<file path="config.mk">
export PLATFORM = ihp-sg13g2
export DESIGN_NAME = id_ex_stage
export DESIGN_NICKNAME = d
export VERILOG_FILES = /design/src/rtl/id_ex_stage.sv
export SDC_FILE = /design/constraint.sdc
export NUM_CORES = 1
export LEC_CHECK = 0
export BUFFER_PORTS_ARGS = -buffer_cell sg13g2_buf_2
export CAP_MARGIN = 20
export CELL_PAD_IN_SITES_DETAIL_PLACEMENT = 2
export CELL_PAD_IN_SITES_GLOBAL_PLACEMENT = 2
export CORE_MARGIN = 20
export CORE_UTILIZATION = 33
export DETAILED_ROUTE_END_ITERATION = 8
export PLACE_DENSITY = 0.89
export RECOVER_POWER = 25
export SYNTH_ARGS = -nofsm -noshare
export SYNTH_HDL_FRONTEND = slang
export SYNTH_SLANG_ARGS = --single-unit
</file>
<file path="constraint.sdc">
create_clock -name clk -period 1.77 [get_ports clk]
set_input_delay 0.177 -clock clk [delete_from_list [all_inputs] [get_ports clk]]
set_output_delay 0.177 -clock clk [all_outputs]
set_load 0.005 [all_outputs]
</file>
<file path="src/rtl/id_ex_stage.sv">
// id_ex_stage: ID/EX pipeline register plus EX-side forwarding muxes feeding the ALU.
// Define ID_EX_STALL_EN to add the StallE hold input.
module id_ex_stage #(
    parameter int XLEN = 32,
    parameter int REGW = 5
) (
    input  logic            clk,
    input  logic            rst_n,
    input  logic            FlushE,
`ifdef ID_EX_STALL_EN
    input  logic            StallE,
`endif
    input  logic [XLEN-1:0] RD1D,
    input  logic [XLEN-1:0] RD2D,
    input  logic [XLEN-1:0] PCD,
    input  logic [XLEN-1:0] PCPlus4D,
    input  logic [XLEN-1:0] ImmExtD,
    input  logic [REGW-1:0] Rs1D,
    input  logic [REGW-1:0] Rs2D,
    input  logic [REGW-1:0] RdD,
    input  logic            RegWriteD,
    input  logic            MemWriteD,
    input  logic            JumpD,
    input  logic            BranchD,
    input  logic            ALUSrcD,
    input  logic [1:0]      ResultSrcD,
    input  logic [3:0]      ALUControlD,
    input  logic [1:0]      ForwardAE,
    input  logic [1:0]      ForwardBE,
    input  logic [XLEN-1:0] ALUResultM,
    input  logic [XLEN-1:0] ResultW,
    output logic [XLEN-1:0] SrcAE,
    output logic [XLEN-1:0] SrcBE,
    output logic [XLEN-1:0] WriteDataE,
    output logic [3:0]      ALUControlE,
    output logic            RegWriteE,
    output logic            MemWriteE,
    output logic            JumpE,
    output logic            BranchE,
    output logic [1:0]      ResultSrcE,
    output logic [REGW-1:0] Rs1E,
    output logic [REGW-1:0] Rs2E,
    output logic [REGW-1:0] RdE,
    output logic [XLEN-1:0] PCE,
    output logic [XLEN-1:0] PCPlus4E,
    output logic [XLEN-1:0] ImmExtE,
    output logic            ValidE
);
    typedef struct packed {
        logic [XLEN-1:0] rd1, rd2, pc, pc4, imm;
        logic [REGW-1:0] rs1, rs2, rd;
        logic            reg_write, mem_write, jump, branch, alu_src;
        logic [1:0]      result_src;
        logic [3:0]      alu_control;
        logic            valid;
    } stage_t;

    stage_t d, e;
    logic load;
    logic [XLEN-1:0] fwd_a, fwd_b;

    assign d = '{rd1: RD1D, rd2: RD2D, pc: PCD, pc4: PCPlus4D, imm: ImmExtD,
                 rs1: Rs1D, rs2: Rs2D, rd: RdD,
                 reg_write: RegWriteD, mem_write: MemWriteD, jump: JumpD,
                 branch: BranchD, alu_src: ALUSrcD, result_src: ResultSrcD,
                 alu_control: ALUControlD, valid: 1'b1};

`ifdef ID_EX_STALL_EN
    assign load = !StallE;
`else
    assign load = 1'b1;
`endif

    // Flush zeroes data fields too, so a bubble is fully deterministic
    always_ff @(posedge clk or negedge rst_n) begin
        if (!rst_n)
            e <= '0;
        else if (FlushE)
            e <= '0;
        else if (load)
            e <= d;
    end

    // Select 11 is reserved and falls back to the registered operand
    assign fwd_a = (ForwardAE == 2'b01) ? ResultW : (ForwardAE == 2'b10) ? ALUResultM : e.rd1;
    assign fwd_b = (ForwardBE == 2'b01) ? ResultW : (ForwardBE == 2'b10) ? ALUResultM : e.rd2;

    assign SrcAE       = fwd_a;
    assign WriteDataE  = fwd_b;
    assign SrcBE       = e.alu_src ? e.imm : fwd_b;
    assign ALUControlE = e.alu_control;
    assign RegWriteE   = e.reg_write;
    assign MemWriteE   = e.mem_write;
    assign JumpE       = e.jump;
    assign BranchE     = e.branch;
    assign ResultSrcE  = e.result_src;
    assign Rs1E        = e.rs1;
    assign Rs2E        = e.rs2;
    assign RdE         = e.rd;
    assign PCE         = e.pc;
    assign PCPlus4E    = e.pc4;
    assign ImmExtE     = e.imm;
    assign ValidE      = e.valid;
endmodule
</file>
* After elaboration in Yosys (flattened, before gate mapping)
Index checks and enable logic that the tools add are counted.
** Word-level totals
- Flip-flop bits (word level) :: 187
- Input bits :: 257
- Logic and storage cells :: 26
** Cells by class
- Equal/unequal tests :: 4
- Multiplexer cells :: 6
** Operators by type and width (count)
- $mux 187 :: 1
- $mux 32 :: 5
- $eq 2x1->1 const B :: 2
- $eq 2x2->1 const B :: 2

* Logic depth before layout (Yosys ltp)
Gate-level depths: netlist (run 1).
- Depth after elaboration :: 4
- Gate-level depth with buffers :: 6
- Depth with buffers taken out :: 3

* Worst setup path before layout (run 1)
Ideal clock, no wire load.
- Path kind :: register to output
- Start :: register e[7] (netlist name)
- End :: output port SrcBE[10]
- Arrival time :: 636 ps
- Data required time :: 1593 ps
- Slack :: 957 ps
- Cell stages (with the launch flop) :: 7
- Path buffers :: 3
- Path through :: dfrbpq_1 -> buf_8 -> nand2b_2 -> buf_8 -> buf_16 -> o21ai_1 -> nor2_1
** On the way
- Cells in the longest elaborated chain, start to end :: 1
** Ends and longest elaborated chain
- start: declaration :: RTL line 58 : stage_t d, e;
- start signal: assignment :: RTL line 77 : e <= '0;
- start signal: assignment :: RTL line 79 : e <= '0;
- start signal: assignment :: RTL line 81 : e <= d;
- $mux 32 :: RTL line 90 : assign SrcBE = e.alu_src ? e.imm : fwd_b;
- end: declaration :: RTL line 33 : output logic [XLEN-1:0] SrcBE,
Every way passes these cells.

* Worst setup path in the final report (run 1)
- Start :: register e[7] (netlist name)
- End :: output port SrcBE[7]
Same word-level chain as after synthesis.

==> flow_metrics.py, run 1 <==
metrics = {
    "outcome": {
        "status": "finished with violations",
        "violations": "max-fanout violations",
    },
    "floorplanning": {
        "start_util_pct": 33.49,
        "taps": 0,
        "design.core.area_um2": 51930,
        "pin_count": 475,
        "rows": 60,
        "die_w_um": 269.6,
        "die_y_um": 269.6,
        "die_area_um2": 72670,
    },
    "final_layout": {
        "fill_cells": 3224,
        "area_growth_pct": 45.75,
        "utilization_pct": 48.81,
        "regArea_um2": 9161,
        "antenna_cells": 0,
        "final_cell_mix": "buf_2 (475), dfrbpq_1 (187), nor2b_1 (186), dlygate4sd3_1 (186), buf_1 (132)",
        "final_common_cell": "buf_2",
        "fin_nets": 1864,
        "layoutNonFillerInstCount": 1610,
        "drive_above_1_share_pct": 36.58,
        "multi_input_area_um2": 6292,
    },
    "sta": {
        "drv_fanout": 1,
        "relSlewSlack_pct": 85.80,
        "period_share_pct": 90.69,
        "min_period_ns": 1.605,
        "drv_slew": 0,
        "hold_violations": 0,
        "setup_tns_ns": 0,
        "holdWs_ns": 0.1671,
        "worst_pin_slew_ns": 0.3560,
        "setup_slack_ns": 0.1648,
        "setup_violations": 0,
        "rsz0062_at_grt": "false",
        "fmax_ghz": 0.6230,
    },
    "pwr": {
        "pwr_density_cell_nw_per_um2": 468.6,
        "irDropWorstVdd_uv": 6510,
        "p_leak_uw": 1.858,
    },
    "synth": {
        "yosysWarningCount": 1,
        "syn_avg_cell_area_um2": 18.52,
        "syn-num-nets": 1196,
        "netlist_area_um2": 17390,
        "yosysUniqueCellTypes": 16,
        "ys_seq_area_share_pct": 52.68,
        "synth_top_cell_by_area": "dfrbpq_1",
        "synth.top_cell.area_share_pct": 52.68,
        "yosys_register_bits": 187,
        "netlist_instances": 939,
        "yosys-top-cells-area": "dfrbpq_1 (53%), nor2b_1 (9.7%), mux2_2 (7.0%)",
    },
    "place": {
        "port_buffers": 474,
        "routabilityCongestion": 0.6334,
        "dp.cells": 1370,
        "post-place-ws_ns": 0.3282,
        "dp_hpwl_mm": 47.65,
    },
    "setup_path": {
        "crit_type": "reg -> out",
        "slowest_delay_ns": 0.26,
        "crit_path_start_kind": "flip-flop",
        "startpoint": "e[7]",
        "endpoint_kind": "output pin",
        "critical_path.top_delay_family": "buffers and inverters",
        "crit_slowest_cell": "nand2b_2",
        "cp_num_buf_inv": 2,
        "path_cells": "nand2b_2 > buf_1 > o21ai_1 > nor2_1 > buf_2",
        "worstPathRequired_ns": 1.59,
        "arrival_ns": 1.43,
        "cp_max_fo": 7,
    },
    "clocking": {
        "clk_path_buf_depth": 3,
        "numClockSinks": 187,
        "cts_root_buffer": "buf_8",
        "tritoncts": "done",
        "cts.clk_slew.worst_paths_ns": 0.03,
        "htree_levels": 5,
        "post-cts-setup-buffers": 0,
        "cts_made_buffers": 49,
    },
    "worst_hold_path": {
        "hp-start": "FlushE",
        "hp-class": "in -> reg",
    },
    "route": {
        "wl_per_cell_um": 44.11,
        "drc": 0,
        "dr_wl_metal4_mm": 1.890,
        "drtAntennaViolNets": 0,
        "drt_iter0_markers": 491,
        "wirelength_metal2_mm": 39.62,
        "vias": 9358,
        "via_per_inst": 5.812,
        "wirelength_mm": 71.01,
        "routed-wl-metal3_mm": 29.48,
        "first_pass_iters": 4,
    },
    "global_routing": {
        "grt_pass1_wl_mm": 97.86,
        "track_usage_pct": 12.49,
        "grt_max_degree": 17,
        "antenna_found_initial": 0,
        "gr-total-overflow": 0,
        "first_global_vias": 10133,
    },
    "flow_run": {
        "cap_violations": 0,
    },
}
==> synthesized netlist by cell type <==
cell type    n
a21oi_1     32
o21ai_1     64
buf_1      131
mux2_1      67
nand2b_1    64
inv_1        1
buf_16       7
dfrbpq_1   187
nor2b_1    186
nor2_1      96
buf_8       19
nand2b_2     1
mux2_2      61
buf_2       19
buf_4        3
or2_1        1
==> registers in the layout (all words and copies together) (netlist names) <==
signal,cells
ALUControlE,4
BranchE,1
ImmExtE,32
JumpE,1
MemWriteE,1
PCE,32
PCPlus4E,32
RdE,5
RegWriteE,1
ResultSrcE,2
Rs1E,5
Rs2E,5
ValidE,1
e,65
==> logic make-up (layout without fill, tap and decap cells) <==
logic type | Yosys count | in the layout | synth area share [%]
multiplexers | 128 | 128 | 13.99
AND/OR/NAND/NOR | 348 | 348 | 17.18
AO/OA/AOI/OAI | 96 | 96 | 5.008
buffers and inverters | 180 | 851 | 11.14
flip-flops | 187 | 187 | 52.68
==> final cells by class <==
type | instances | area share [%]
timing repair buffer | 796 | 32.97
clock inverter | 5 | 0.1074
clock buffer | 49 | 5.934
sequential | 187 | 36.14
multi-input combinational | 572 | 24.82
inverter | 1 | 0.02147
==> power by group <==
group | switching [uW] | total (uW) | internal (uW)
logic | 744 | 1670 | 924
registers | 73.8 | 5990 | 5910
clock network | 1530 | 4220 | 2700
==> per-stage QoR <==
step	cell area (um2)	total power (uW)
finish	25350	11880
global placement	20820	7297
global route	25350	12220
detailed placement	20820	7351
floorplan	17390	6702
CTS	25390	11790
==> worst paths after layout <==
check / slack (ns) / cells after the start / endpoint
min: 0.17 / 2 / e[7]
max in group asynchronous: 0.73 / 4 / e[177]
max: 0.16 / 5 / SrcBE[7]
min in group asynchronous: 0.45 / 2 / Rs1E[4]
==> routing by layer <==
| layer | GRT usage [%] | vias up | part of all wire [%] |
|---|---|---|---|
| Metal2 | 32.85 | 4754 | 56 |
| Metal4 | 0.5818 | 2 | 2.7 |
| Metal5 | 0 | - | 0.037 |
| Metal1 | - | 4409 | - |
| Metal3 | 18.19 | 193 | 42 |
==> repair_timing <==
item / in CTS / in global routing
gates resized for setup: 0 / 1
setup endpoints to repair: 0 / 2
endpoints found under the hold margin: 186 / 0
hold buffers: 186 / 0
(Power assumes the default switching activity.)
==> run 2: changes to the inputs <==
Settings changed: CORE_UTILIZATION 33 to 31, PLACE_DENSITY 0.89 to 0.87.
Clock period 1.77 ns to 1.6 ns, I/O delays scaled along.
==> flow_metrics.py, run 2 (same netlist as run 1, synthesis figures left out) <==
metrics = {
    "outcome": {
        "status": "finished with violations",
        "violations": "max-fanout violations",
    },
    "global_routing": {
        "grt_max_degree": 17,
        "first_global_vias": 10167,
        "grt_pass1_wl_mm": 99.36,
        "track_usage_pct": 12.04,
        "antenna_found_initial": 0,
        "gr-total-overflow": 0,
    },
    "clocking": {
        "htree_levels": 5,
        "cts_made_buffers": 49,
        "tritoncts": "done",
        "numClockSinks": 187,
        "cts_root_buffer": "buf_8",
        "cts.clk_slew.worst_paths_ns": 0.03,
        "clk_path_buf_depth": 3,
    },
    "sta": {
        "setup_tns_ns": 0,
        "period_share_pct": 94.68,
        "worst_pin_slew_ns": 0.3597,
        "drv_slew": 0,
        "drv_fanout": 1,
        "min_period_ns": 1.515,
        "hold_violations": 0,
        "relSlewSlack_pct": 85.65,
        "setup_violations": 0,
        "fmax_ghz": 0.6601,
        "rsz0062_at_grt": "false",
    },
    "floorplanning": {
        "pin_count": 475,
        "die_area_um2": 76650,
        "die_y_um": 276.9,
        "taps": 0,
        "rows": 61,
        "start_util_pct": 31.87,
        "die_w_um": 276.9,
        "design.core.area_um2": 54560,
    },
    "route": {
        "via_per_inst": 5.748,
        "wirelength_mm": 72.32,
        "wl_per_cell_um": 44.67,
        "drt_iter0_markers": 443,
        "first_pass_iters": 4,
        "vias": 9306,
        "drtAntennaViolNets": 0,
        "drc": 0,
    },
    "place": {
        "dp_hpwl_mm": 49.54,
        "routabilityCongestion": 0.6418,
        "dp.cells": 1376,
        "port_buffers": 474,
    },
    "setup_path": {
        "endpoint_kind": "output pin",
        "crit_slowest_cell": "dfrbpq_2",
        "crit_path_start_kind": "flip-flop",
        "crit_type": "reg -> out",
        "worstPathRequired_ns": 1.44,
        "critical_path.top_delay_family": "buffers and inverters",
        "crit_top_cell": "buf_4",
        "cp_max_fo": 4,
        "slowest_delay_ns": 0.21,
        "cp_num_buf_inv": 4,
        "arrival_ns": 1.35,
        "path_cells": "nand2b_2 > buf_4 > buf_4 > buf_1 > o21ai_1 > nor2_1 > buf_2",
    },
    "worst_hold_path": {
        "hp-class": "in -> async",
    },
    "pwr": {
        "p_leak_uw": 2.029,
        "pwr_density_cell_nw_per_um2": 516.1,
        "irDropWorstVdd_uv": 7870,
    },
    "flow_run": {
        "cap_violations": 0,
    },
    "final_layout": {
        "layoutNonFillerInstCount": 1619,
        "top_register": "e",
        "final_common_cell": "buf_2",
        "area_growth_pct": 46.72,
        "fin_nets": 1873,
        "drive_above_1_share_pct": 37.55,
        "final_cell_mix": "buf_2 (486), dfrbpq_1 (186), nor2b_1 (186), dlygate4sd3_1 (186), buf_1 (124)",
        "antenna_cells": 0,
        "largest_reg_flops": 65,
    },
}
-- run 2: cell types whose count changed in the layout (fill, tap and decap cells not counted), sizes merged --
cell and delta:
buf +9
-- run 2: layout make-up --
cell class	instances	area, um2
clock inverters	5	27.22
inverters	1	5.443
flip-flops and latches	187	9163
clock buffers	49	1504
multi-input cells	572	6294
repair buffers	805	8522
fillers	3374	29050
-- run 2: worst max path at each step --
stage | end | slack (ns) | cells past startpoint | from
6_report | SrcBE[24] | 0.09 | 7 | e[7]
3_3_place_gp | SrcAE[4] | 0.32 | 8 | ForwardAE[1]
4_1_cts | SrcBE[1] | 0.02 | 6 | e[7]
3_5_place_dp | SrcAE[4] | 0.26 | 8 | ForwardAE[1]
2_1_floorplan | SrcBE[10] | 0.80 | 6 | e[7]
5_1_grt | SrcBE[24] | 0.008 | 7 | e[7]
-- run 2: where the power goes --
part,total (uW),internal (uW),switching (uW)
Sequential,6620,6540,81.3
Clock,4660,2980,1680
Combinational,1880,1040,841
Total,13200,10600,2600
-- run 2: metrics by stage --
step	hold slack, ns	cell area (um2)	setup WS, ns	total power [uW]	util, %
6_report	0.2767	25520	0.08515	13170	46.76
3_3_place_gp	0.3126	20960	0.3242	8113	38.42
5_1_grt	0.2469	25520	0.007960	13530	46.76
3_5_place_dp	0.3153	20960	0.2571	8168	38.42
2_1_floorplan	0.2500	17390	0.8043	7414	-
4_1_cts	0.08156	25570	0.01908	13030	46.87
-- run 2: layer usage --
layer   vias to the layer above  wire [um]  GRT usage, %  share of wire [%]
Metal4                        0       1021        0.3249                1.4
Metal5                        -          0             0                  0
Metal3                      116      30230         17.98                 42
Metal2                     4756      41070         31.29                 57
Metal1                     4434          -             -                  -
-- run 2: what timing repair did --
item,CTS,global route
endpoints found under the hold margin,186,0
endpoints found under the setup margin,4,11
pin swaps,0,0
gates resized for setup,2,3
hold buffers,186,0
setup buffers,3,0
